`config.mk`:
```
export PLATFORM = asap7
export DESIGN_NAME = mem_access_stage
export DESIGN_NICKNAME = d
export VERILOG_FILES = /design/src/rtl/mem_pkg.sv /design/src/rtl/load_extend.sv /design/src/rtl/mem_access_stage.sv
export SDC_FILE = /design/constraint.sdc
export NUM_CORES = 1
export LEC_CHECK = 0
export BUFFER_PORTS_ARGS = -buffer_cell BUFx3_ASAP7_75t_R
export CAP_MARGIN = 0
export CORE_MARGIN = 1.2
export CORE_UTILIZATION = 55
export CORNER = WC
export DETAILED_ROUTE_END_ITERATION = 6
export HOLD_SLACK_MARGIN = 6.0
export PLACE_DENSITY = 0.87
export SLEW_MARGIN = 20
export SYNTH_ARGS = -nofsm -noshare
export SYNTH_HDL_FRONTEND = slang
export SYNTH_SLANG_ARGS = --single-unit
```
`constraint.sdc`:
```
# times in ps, capacitances in fF
create_clock -name clk -period 1480 [get_ports clk]
set_clock_uncertainty 10 [all_clocks]
set_input_delay 296 -clock clk [delete_from_list [all_inputs] [get_ports clk]]
set_output_delay 296 -clock clk [all_outputs]
set_load 0.5 [all_outputs]
```
`src/rtl/mem_pkg.sv`:
```
// rtl/mem_pkg.sv - shared constants and types for the memory access stage
package mem_pkg;

    localparam logic [2:0] F3_LB  = 3'b000;
    localparam logic [2:0] F3_LH  = 3'b001;
    localparam logic [2:0] F3_LW  = 3'b010;
    localparam logic [2:0] F3_LD  = 3'b011;
    localparam logic [2:0] F3_LBU = 3'b100;
    localparam logic [2:0] F3_LHU = 3'b101;
    localparam logic [2:0] F3_LWU = 3'b110;

    localparam logic [2:0] F3_SB  = 3'b000;
    localparam logic [2:0] F3_SH  = 3'b001;
    localparam logic [2:0] F3_SW  = 3'b010;
    localparam logic [2:0] F3_SD  = 3'b011;

    localparam logic [7:0] STRB_BASE_B = 8'h01;
    localparam logic [7:0] STRB_BASE_H = 8'h03;
    localparam logic [7:0] STRB_BASE_W = 8'h0F;
    localparam logic [7:0] STRB_BASE_D = 8'hFF;

    typedef enum logic [1:0] {
        IDLE,
        ACCESS,
        DONE
    } state_t;

    // Byte-enable pattern for an access at lane 0; funct3[1:0] encodes log2(bytes).
    function automatic logic [7:0] strb_base(input logic [1:0] size);
        case (size)
            2'd0:    strb_base = STRB_BASE_B;
            2'd1:    strb_base = STRB_BASE_H;
            2'd2:    strb_base = STRB_BASE_W;
            default: strb_base = STRB_BASE_D;
        endcase
    endfunction

endpackage

```
`src/rtl/load_extend.sv`:
```
// rtl/load_extend.sv - lane-select, truncate and extend doubleword load data
module load_extend
    import mem_pkg::*;
(
    input  logic [63:0] rdata,
    input  logic [2:0]  off,
    input  logic [2:0]  funct3,
    output logic [63:0] ext
);

    logic [63:0] shifted;

    always_comb begin
        shifted = rdata >> {off, 3'b000};
        ext     = shifted;
        case (funct3)
            F3_LB:   ext = {{56{shifted[7]}},  shifted[7:0]};
            F3_LH:   ext = {{48{shifted[15]}}, shifted[15:0]};
            F3_LW:   ext = {{32{shifted[31]}}, shifted[31:0]};
            F3_LD:   ext = shifted;
            F3_LBU:  ext = {56'd0, shifted[7:0]};
            F3_LHU:  ext = {48'd0, shifted[15:0]};
            F3_LWU:  ext = {32'd0, shifted[31:0]};
            default: ext = shifted;
        endcase
    end

endmodule

```
`src/rtl/mem_access_stage.sv`:
```
// rtl/mem_access_stage.sv - RV64 load/store stage over a req/ack data bus
module mem_access_stage
    import mem_pkg::*;
#(
    parameter int XLEN   = 64,
    parameter int STRB_W = XLEN / 8
) (
    input  logic              clk,
    input  logic              rst,
    input  logic              valid_in,
    input  logic              mem_read,
    input  logic              mem_write,
    input  logic              reg_write_in,
    input  logic [2:0]        funct3,
    input  logic [4:0]        rd_in,
    input  logic [XLEN-1:0]   alu_result,
    input  logic [XLEN-1:0]   store_data,
    output logic              stall,
    output logic              valid_out,
    output logic [XLEN-1:0]   wb_data,
    output logic [4:0]        rd_out,
    output logic              reg_write_out,
    output logic              mem_fault,
    output logic              dmem_req,
    output logic              dmem_we,
    output logic [XLEN-1:0]   dmem_addr,
    output logic [XLEN-1:0]   dmem_wdata,
    output logic [STRB_W-1:0] dmem_wstrb,
    input  logic [XLEN-1:0]   dmem_rdata,
    input  logic              dmem_ack
);

    state_t state_q, state_d;

    logic              cap_we_q,    cap_we_d;
    logic              cap_regw_q,  cap_regw_d;
    logic [2:0]        cap_f3_q,    cap_f3_d;
    logic [2:0]        cap_off_q,   cap_off_d;
    logic [4:0]        cap_rd_q,    cap_rd_d;
    logic [XLEN-1:0]   cap_addr_q,  cap_addr_d;
    logic [XLEN-1:0]   cap_wdata_q, cap_wdata_d;
    logic [STRB_W-1:0] cap_wstrb_q, cap_wstrb_d;

    logic              valid_q,  valid_d;
    logic              fault_q,  fault_d;
    logic [XLEN-1:0]   wb_q,     wb_d;
    logic [4:0]        rd_q,     rd_d;
    logic              regw_q,   regw_d;

    logic [2:0]        off;
    logic              misaligned;
    logic              f3_ok;
    logic              is_mem;
    logic              mem_ok;
    logic              fault;
    logic [XLEN-1:0]   load_ext;

    assign off    = alu_result[2:0];
    assign is_mem = mem_read ^ mem_write;

    always_comb begin
        misaligned = 1'b0;
        case (funct3[1:0])
            2'd0:    misaligned = 1'b0;
            2'd1:    misaligned = off[0];
            2'd2:    misaligned = |off[1:0];
            default: misaligned = |off;
        endcase
    end

    always_comb begin
        f3_ok = 1'b0;
        if (mem_read) begin
            f3_ok = funct3 inside {F3_LB, F3_LH, F3_LW, F3_LD, F3_LBU, F3_LHU, F3_LWU};
        end else begin
            f3_ok = funct3 inside {F3_SB, F3_SH, F3_SW, F3_SD};
        end
    end

    // Both read and write set, or a single access that fails decode, is answered as a fault.
    assign mem_ok = is_mem & f3_ok & ~misaligned;
    assign fault  = (mem_read & mem_write) | (is_mem & ~mem_ok);

    load_extend u_load_extend (
        .rdata  (dmem_rdata),
        .off    (cap_off_q),
        .funct3 (cap_f3_q),
        .ext    (load_ext)
    );

    always_comb begin
        state_d     = state_q;
        cap_we_d    = cap_we_q;
        cap_regw_d  = cap_regw_q;
        cap_f3_d    = cap_f3_q;
        cap_off_d   = cap_off_q;
        cap_rd_d    = cap_rd_q;
        cap_addr_d  = cap_addr_q;
        cap_wdata_d = cap_wdata_q;
        cap_wstrb_d = cap_wstrb_q;
        valid_d     = 1'b0;
        fault_d     = 1'b0;
        wb_d        = wb_q;
        rd_d        = rd_q;
        regw_d      = regw_q;
        stall       = 1'b0;

        case (state_q)
            ACCESS: begin
                stall = ~dmem_ack;
                if (dmem_ack) begin
                    state_d = DONE;
                    valid_d = 1'b1;
                    rd_d    = cap_rd_q;
                    if (cap_we_q) begin
                        wb_d   = '0;
                        regw_d = 1'b0;
                    end else begin
                        wb_d   = load_ext;
                        regw_d = cap_regw_q;
                    end
                end
            end
            default: begin
                // DONE behaves as IDLE so a new instruction can issue back-to-back.
                state_d = IDLE;
                if (valid_in) begin
                    if (mem_ok) begin
                        stall       = 1'b1;
                        state_d     = ACCESS;
                        cap_we_d    = mem_write;
                        cap_regw_d  = reg_write_in;
                        cap_f3_d    = funct3;
                        cap_off_d   = off;
                        cap_rd_d    = rd_in;
                        cap_addr_d  = {alu_result[XLEN-1:3], 3'b000};
                        cap_wdata_d = store_data << {off, 3'b000};
                        cap_wstrb_d = mem_write ? (strb_base(funct3[1:0]) << off) : '0;
                    end else begin
                        valid_d = 1'b1;
                        fault_d = fault;
                        wb_d    = alu_result;
                        rd_d    = rd_in;
                        regw_d  = reg_write_in & ~fault;
                    end
                end
            end
        endcase
    end

    always_ff @(posedge clk) begin
        if (rst) begin
            state_q     <= IDLE;
            cap_we_q    <= 1'b0;
            cap_regw_q  <= 1'b0;
            cap_f3_q    <= '0;
            cap_off_q   <= '0;
            cap_rd_q    <= '0;
            cap_addr_q  <= '0;
            cap_wdata_q <= '0;
            cap_wstrb_q <= '0;
            valid_q     <= 1'b0;
            fault_q     <= 1'b0;
            wb_q        <= '0;
            rd_q        <= '0;
            regw_q      <= 1'b0;
        end else begin
            state_q     <= state_d;
            cap_we_q    <= cap_we_d;
            cap_regw_q  <= cap_regw_d;
            cap_f3_q    <= cap_f3_d;
            cap_off_q   <= cap_off_d;
            cap_rd_q    <= cap_rd_d;
            cap_addr_q  <= cap_addr_d;
            cap_wdata_q <= cap_wdata_d;
            cap_wstrb_q <= cap_wstrb_d;
            valid_q     <= valid_d;
            fault_q     <= fault_d;
            wb_q        <= wb_d;
            rd_q        <= rd_d;
            regw_q      <= regw_d;
        end
    end

    assign dmem_req      = (state_q == ACCESS);
    assign dmem_we       = cap_we_q;
    assign dmem_addr     = cap_addr_q;
    assign dmem_wdata    = cap_wdata_q;
    assign dmem_wstrb    = cap_wstrb_q;
    assign valid_out     = valid_q;
    assign mem_fault     = fault_q;
    assign wb_data       = wb_q;
    assign rd_out        = rd_q;
    assign reg_write_out = regw_q;

endmodule

```
==> results of run 1 <==
[synthesized netlist by cell type, types with 10 or more instances]
cell,count
AO221x1,36
OR4x1,21
AO22x1,10
OAI21x1,19
NAND2x1,80
NOR2x1,23
AND4x1,15
OA31x2,18
INVx1,279
AOI21x1,62
BUFx2,278
OA21x2,57
AND3x1,21
AND2x2,116
OR2x2,15
OA211x2,231
AO32x1,22
AOI211x1,33
DFFHQNx1,220
AO21x1,235
OR3x1,61
[area by class of cell]
cell class | count | area share [%]
Sequential cell | 220 | 25.6
Clock buffer | 46 | 2.72
Multi-Input combinational cell | 1122 | 48.2
Tap cell | 146 | 1.70
Timing Repair Buffer | 451 | 16.7
Inverter | 281 | 4.96
Tie cell | 3 | 0.0523
Clock inverter | 3 | 0.0871
[metrics by stage]
| stage | cells | cell area (sq um) | hold WS (ps) | utilization [%] | setup slack [ps] |
|---|---|---|---|---|---|
| 2_1_floorplan | 1916 | 219 | 72.5 | - | 583 |
| 3_3_place_gp | 2205 | 240 | 75.6 | 61.2 | 425 |
| 3_5_place_dp | 2209 | 241 | 74.8 | 61.4 | 447 |
| 4_1_cts | 2258 | 248 | 76.9 | 63.2 | 518 |
| 5_1_grt | 2272 | 251 | 78.7 | 64.1 | 493 |
| 6_report | 2272 | 251 | 76.1 | 64.1 | 507 |
[worst reg2reg max path, delay by kind of cell (launching register included)]
family                 cells  stage delay, ps
and+or+nand+nor            2             162
AOI/OAI and AO/OA          3             251
buffers and inverters      3             246
DFF                        1              88
[logic make-up after synthesis]
logic type / after synthesis / share of synthesized area (%)
AO/OA/AOI/OAI: 758 / 40.2
buffers and inverters: 571 / 15.5
AND/OR/NAND/NOR: 363 / 14.9
flip-flops: 220 / 29.3
XOR/XNOR: 1 / 0.0733
other: 1 / 0.0200
[registers in the layout (all words and copies together) (netlist names)]
name,cells
cap_off_q,3
dmem_we,1
rd_out,5
cap_f3_q,3
state_q,2
dmem_wstrb,8
mem_fault,1
dmem_wdata,64
cap_regw_q,1
wb_data,64
reg_write_out,1
valid_out,1
dmem_addr,61
cap_rd_q,5
[metal layers]
metal / global-route usage [%] / up-vias / share of wire, %
M7: 0 / - / 0
M6: 0 / 0 / 0.061
M5: 5.61 / 8 / 6.2
M4: 5.68 / 325 / 16
M3: 29.2 / 1820 / 47
M2: 32.4 / 9977 / 31
M1: - / 6978 / -
[worst min path at each step]
stage | start | end | slack [ps] | depth (start not counted)
floorplan | dmem_wdata[40] | dmem_wdata[40] | 72 | 1
global placement | dmem_wdata[57] | dmem_wdata[57] | 76 | 1
detailed placement | dmem_wdata[61] | dmem_wdata[61] | 75 | 1
CTS | cap_off_q[2] | cap_off_q[2] | 77 | 1
global route | dmem_wdata[48] | dmem_wdata[48] | 79 | 1
finish | cap_off_q[2] | cap_off_q[2] | 76 | 1
[power by group]
group          internal [mW]  switching [mW]
sequential             0.152         0.00423
clock                 0.0676          0.0516
combinational         0.0589          0.0533
==> out/results.txt, run 1 <==
fill cell count: 1943
drt wl/cell: 2.89 um
most common cell after layout, fill and taps aside: BUFx3
Pleak: 3410 nW
post_cts resized: 0
Die Footprint: 500 sq um
CTS tree: built
most frequent cells in the layout: 414 x BUFx3, 274 x INVx1, 234 x AO21x1, 231 x OA211x2, 218 x DFFHQNx1
gpl congestion: 0.622
time the worst path needs with I/O delays and setup: 973 ps
Die H: 22.4 um
count of cell types in the netlist: 37
Syn Inst Count: 1914
area share of the largest cell type after synthesis: 29.3%
Setup crit start: alu_result[1]
WS Path Type: primary input to output port
status: finished clean
HP Class: flop to flop
max-slew violations: 0
first-pass GRT wire length: 9.59 mm
die width: 22.4 um
largest cells by area after synthesis: DFFHQNx1 29%, OA211x2 12%, AO21x1 9.4%, BUFx2 9.3%, INVx1 5.6%
peak supply drop: 684 uV
worst-case clock buffer depth: 3
total negative setup slack: 0 ps
Num CTS Buffers: 28
reg2reg start: state_q[0]
pin count of the biggest net entering global routing: 110
critical path cell sequence: BUFx4, OR4x1, AO22x2, AOI211x1, NAND2x1, OAI21x1, BUFx3
Reg-to-Reg End: wb_data[25]
R2R cell count: 8
ant diodes: 0
num rows: 73
most used flip-flop cell after synthesis: DFFHQNx1
Top delay family on crit path: buffers and inverters
CP arrival: 667 ps
Residual DRC: 0
final WL: 6.58 mm
share of layout cells above drive strength 1: 45.6%
Worst-Skew Late Latency: 152 ps
Critical Path Sink Type: output port
Setup Buffers After CTS: 0
DR pass1 iterations: 4
footprint of the multi-input gates: 121 sq um
port bufs: 414
gr ovfl total: 0
Worst path depth: 7
DP Wirelength: 4.90 mm
Clock Tree Root: BUFx4
register area share after synthesis: 29.3%
Max-Cap Viols: 0
final hold vios: 0
Highest Clock Rate: 1030 MHz
RSZ-0062 raised after global routing: false
area grow syn2layout: 14.6%
Final period util: 65.8%
CP max stage cell: BUFx4
Avg Inst Size Synth: 0.114 sq um
Cell Pwr Density: 1560 mW/mm^2
Final setup viols: 0
Worst Setup EP: stall
WP buf/inv: 2
CTS sink cnt: 220
Req. time, crit path: 1174 ps
M3 wire length: 3.08 mm
GR Util All Layers: 14.9%
FF+latch area: 64.2 sq um
worst-margin pin slew: 255 ps
initial DRC count: 702
# H-tree levels: 1
Antenna Nets Post-Route: 0
nets@finish: 2314
CP max FO: 78
worst reg2reg setup slack: 700 ps
DR vias/cell: 8.41
vias in the first global route: 16900
M2 wire length: 2.04 mm
total number of vias: 19100
initial core utilization: 55.9%
Setup crit start kind: primary input
Pwr Total: 0.391 mW
Warnings, synthesis: 1
Post-Syn Area: 219 sq um
core footprint: 392 sq um
post-synthesis register bit count: 220
slowest stage delay, CP: 95 ps
M4 wire length: 1.05 mm
Async SR Flop Fraction: 0%
area leader, netlist: DFFHQNx1
Slew headroom: 20.3%
clock-pin transition on the worst setup and hold timing paths: 26 ps
hold buffers post-CTS: 0
top-level port count: 418
(Power assumes the default switching activity.)
==> inputs of run 2 (changes only) <==
clock period = 930 ps   (was 1480 ps; I/O delays follow)
==> out/results.txt, run 2 (same netlist as run 1, synthesis figures left out) <==
status: finished clean
slowest stage delay, CP: 94 ps
Req. time, crit path: 734 ps
# H-tree levels: 1
Critical Path Sink Type: output port
M3 wire length: 3.00 mm
Reg power frac: 39.5%
peak supply drop: 1090 uV
share of layout cells above drive strength 1: 45.7%
Residual DRC: 0
Final setup viols: 0
final WL: 6.67 mm
M2 wire length: 2.02 mm
CTS sink cnt: 220
RSZ-0062 raised after global routing: false
Switching Share: 28.1%
Max-Cap Viols: 0
Worst-Skew Late Latency: 151 ps
max-slew violations: 0
hold buffers post-CTS: 0
Combinational Power Share: 28.7%
DR vias/cell: 8.49
initial core utilization: 55.9%
area grow syn2layout: 14.9%
vias in the first global route: 16900
DP Wirelength: 4.90 mm
Num CTS Buffers: 29
Slew headroom: 23.8%
Setup crit start kind: flop
gpl congestion: 0.616
HP Class: primary input to flop
pin count of the biggest net entering global routing: 114
DR top layer: M6
Top delay family on crit path: buffers and inverters
worst-case clock buffer depth: 3
CP max stage cell: DFFHQNx1
WP buf/inv: 3
Die H: 22.4 um
CP arrival: 561 ps
CP max FO: 108
critical path cell sequence: INVx1, OA21x2, BUFx6f, NAND2x1, OAI21x1, BUFx3
Pleak: 3410 nW
total number of vias: 19300
port bufs: 414
clock-pin transition on the worst setup and hold timing paths: 24 ps
time the worst path needs with I/O delays and setup: 757 ps
top-level port count: 418
Pint: 0.451 mW
core footprint: 392 sq um
Pwr Total: 0.631 mW
Cell Pwr Density: 2510 mW/mm^2
gr ovfl total: 0
nets@finish: 2316
DR pass1 iterations: 4
ant diodes: 0
most frequent cells in the layout: 414 x BUFx3, 274 x INVx1, 234 x AO21x1, 231 x OA211x2, 218 x DFFHQNx1
Sw Pwr: 0.177 mW
Highest Clock Rate: 1320 MHz
Die Footprint: 500 sq um
post_cts resized: 0
Antenna Nets Post-Route: 0
most common cell after layout, fill and taps aside: BUFx3
total negative setup slack: 0 ps
Clock Tree Root: BUFx4
final hold vios: 0
initial DRC count: 683
M4 wire length: 1.16 mm
power share of the clock group: 31.8%
first-pass GRT wire length: 9.70 mm
die width: 22.4 um
GR Util All Layers: 15.2%
WS Path Type: flop to output port
CTS tree: built
num rows: 73
Final period util: 81.4%
worst-margin pin slew: 244 ps
Setup Buffers After CTS: 0
drt wl/cell: 2.93 um
==> run 2: cell types whose count changed in the layout (fill, tap and decap cells not counted), moves of 2 or more <==
cell,previous run,this run
BUFx10,10,5
INVx3,4,6
BUFx16f,6,9
BUFx5,1,3
==> run 2: final timing paths <==
check	from	endpoint	slack [ps]	cells after the start
setup reg to reg	cap_off_q[0]	wb_data[54]	221	7
hold / removal	dmem_ack	state_q[1]	62	2
hold reg to reg	dmem_wdata[40]	dmem_wdata[40]	78	1
setup / recovery	state_q[1]	stall	173	6
==> run 2: layout make-up <==
cell class	count	area, sq um
clock buffer	46	7.16
clock inverter	5	0.365
fill	1968	140
inverter	281	12.4
multi-input combinational	1122	121
sequential	220	64.2
tap	146	4.26
tie	3	0.131
timing repair buffer	452	42.2
==> run 2: metrics by stage <==
step | worst slack [ps] | instances | hold slack [ps] | area (sq um) | util (%)
2_1_floorplan | 253 | 1916 | 72.5 | 219 | -
3_3_place_gp | 142 | 2207 | 76.9 | 240 | 61.3
3_5_place_dp | 132 | 2209 | 75.2 | 240 | 61.3
4_1_cts | 159 | 2260 | 58.9 | 248 | 63.3
5_1_grt | 158 | 2275 | 51.0 | 252 | 64.3
6_report | 173 | 2275 | 62.1 | 252 | 64.3
==> run 2: per-layer routing <==
layer / track usage (%) / vias up
M7: 0 / -
M5: 6.51 / 6
M2: 32.8 / 9999
M3: 28.5 / 1953
M6: 0.185 / 0
M4: 6.57 / 366
M1: - / 6983
==> run 2: power by group through the flow <==
stage | clock network, mW | registers (mW) | logic (mW)
final | 0.201 | 0.249 | 0.181
after CTS | 0.200 | 0.249 | 0.176
after global placement | 0 | 0.256 | 0.174
after global routing | 0.209 | 0.250 | 0.188
after floorplan | 0 | 0.255 | 0.131
after detailed placement | 0 | 0.257 | 0.175
==> inputs of run 3 (changes only) <==
CORE_UTILIZATION = 50   (was 55)
PLACE_DENSITY = 0.84   (was 0.87)
clock period = 640 ps   (was 930 ps; I/O delays follow)
==> out/results.txt, run 3 (same netlist as run 1, synthesis figures left out) <==
Top delay family on crit path: buffers and inverters
Hold Crit Start: alu_result[62]
Reg power frac: 39.8%
worst-margin pin slew: 239 ps
vias in the first global route: 17000
Pwr Total: 0.906 mW
Switching Share: 27.9%
DR vias/cell: 8.36
max-slew violations: 0
reg2reg start: cap_off_q[0]
die width: 23.3 um
Setup Buffers After CTS: 0
Cell Pwr Density: 3560 mW/mm^2
Num CTS Buffers: 28
Die H: 23.3 um
worst-case clock buffer depth: 3
final hold vios: 0
Clock Tree Root: BUFx4
Worst-Skew Late Latency: 152 ps
gr ovfl total: 0
power share of the clock group: 30.8%
Req. time, crit path: 502 ps
HP Class: primary input to flop
Pint: 0.649 mW
M2 wire length: 2.06 mm
final WL: 6.71 mm
GR Util All Layers: 13.9%
Setup crit start kind: flop
CTS tree: built
core footprint: 428 sq um
total number of vias: 19500
slowest stage delay, CP: 92 ps
RSZ-0062 raised after global routing: false
nets@finish: 2365
CP max stage cell: BUFx5
Sw Pwr: 0.253 mW
gpl congestion: 0.605
Final setup viols: 0
area grow syn2layout: 16.4%
Critical Path Sink Type: output port
initial DRC count: 645
drt wl/cell: 2.88 um
clock-pin transition on the worst setup and hold timing paths: 24 ps
Final period util: 94.9%
Worst path depth: 5
total negative setup slack: 0 ps
most frequent cells in the layout: 424 x BUFx3, 274 x INVx1, 235 x AO21x1, 231 x OA211x2, 218 x DFFHQNx1
CP arrival: 470 ps
WS Path Type: flop to output port
Antenna Nets Post-Route: 0
DR pass1 iterations: 7
M4 wire length: 1.13 mm
most common cell after layout, fill and taps aside: BUFx3
first-pass GRT wire length: 9.59 mm
Reg-to-Reg End: wb_data[50]
CP max FO: 66
# H-tree levels: 1
WP buf/inv: 3
top-level port count: 418
Slew headroom: 25.4%
critical path cell sequence: INVx1, NAND2x1, BUFx5, OAI21x1, BUFx3
M3 wire length: 3.05 mm
Highest Clock Rate: 1650 MHz
peak supply drop: 2320 uV
Pleak: 3440 nW
Worst Setup EP: stall
Setup crit start: state_q[0]
ant diodes: 0
num rows: 76
Residual DRC: 0
status: finished clean
R2R cell count: 5
Hold WS: 17.6 ps
CTS sink cnt: 220
pin count of the biggest net entering global routing: 105
Max-Cap Viols: 0
Combinational Power Share: 29.4%
worst reg2reg setup slack: 70 ps
time the worst path needs with I/O delays and setup: 608 ps
port bufs: 414
DP Wirelength: 5.03 mm
share of layout cells above drive strength 1: 46.9%
Die Footprint: 544 sq um
initial core utilization: 51.2%
run 3: cell count changes in the layout (fill, tap and decap cells not counted), moves of 2 or more:
cell and change:
BUFx6f +7, INVx3 -3, BUFx16f -7, BUFx12 +2
BUFx4f +3, BUFx3 +10, BUFx2 +36
run 3: what timing repair did:
action,4_1_cts,5_1_grt
hold buffers,9,29
endpoints found under the hold margin,9,29
gates resized for setup,1,3
endpoints found under the setup margin,1,2
run 3: worst reg2reg max path, stage by stage (launching register included):
cell and delay (ps):
DFFHQNx3 108, BUFx3 89, AO221x1 100, AND4x1 54, OA31x2 102, OA31x2 80
run 3: stage by stage:
step           std cells  cell area, sq um  util (%)  worst slack (ps)
2_1_floorplan       1916               219         -              78.7
3_3_place_gp        2234               243      56.7              50.6
3_5_place_dp        2234               243      56.7              44.0
4_1_cts             2292               250      58.5              7.15
5_1_grt             2329               255      59.6              6.01
6_report            2329               255      59.6              32.4
run 3: worst min-delay path by stage:
stage,end,slack [ps],cells past startpoint
3_3_place_gp,dmem_wdata[40],76,1
4_1_cts,dmem_addr[31],8,2
5_1_grt,dmem_addr[62],6,2
3_5_place_dp,dmem_wdata[60],75,1
6_report,dmem_addr[62],18,2
2_1_floorplan,dmem_wdata[40],72,1
run 3: power groups by stage:
stage	combinational, mW	clock (mW)	sequential, mW
after global placement	0.255	0	0.371
after detailed placement	0.257	0	0.371
after global routing	0.276	0.292	0.361
final	0.266	0.279	0.361
after floorplan	0.189	0	0.370
after CTS	0.259	0.280	0.361
run 3: per-layer routing:
metal | up-vias | GRT usage [%] | share of wire (%)
M1 | 7080 | - | -
M4 | 333 | 5.86 | 17
M6 | 0 | 0 | 0.045
M3 | 1868 | 26.6 | 45
M5 | 4 | 5.85 | 7.0
M2 | 10200 | 30.1 | 31
M7 | - | 0 | 0
run 3: cell type report:
type                            instances  area, sq um
Clock buffer                           47         7.04
Clock inverter                          2        0.146
Fill cell                            2117          173
Inverter                              281         12.4
Multi-Input combinational cell       1122          121
Sequential cell                       220         64.2
Tap cell                              152         4.43
Tie cell                                3        0.131
Timing Repair Buffer                  502         45.5
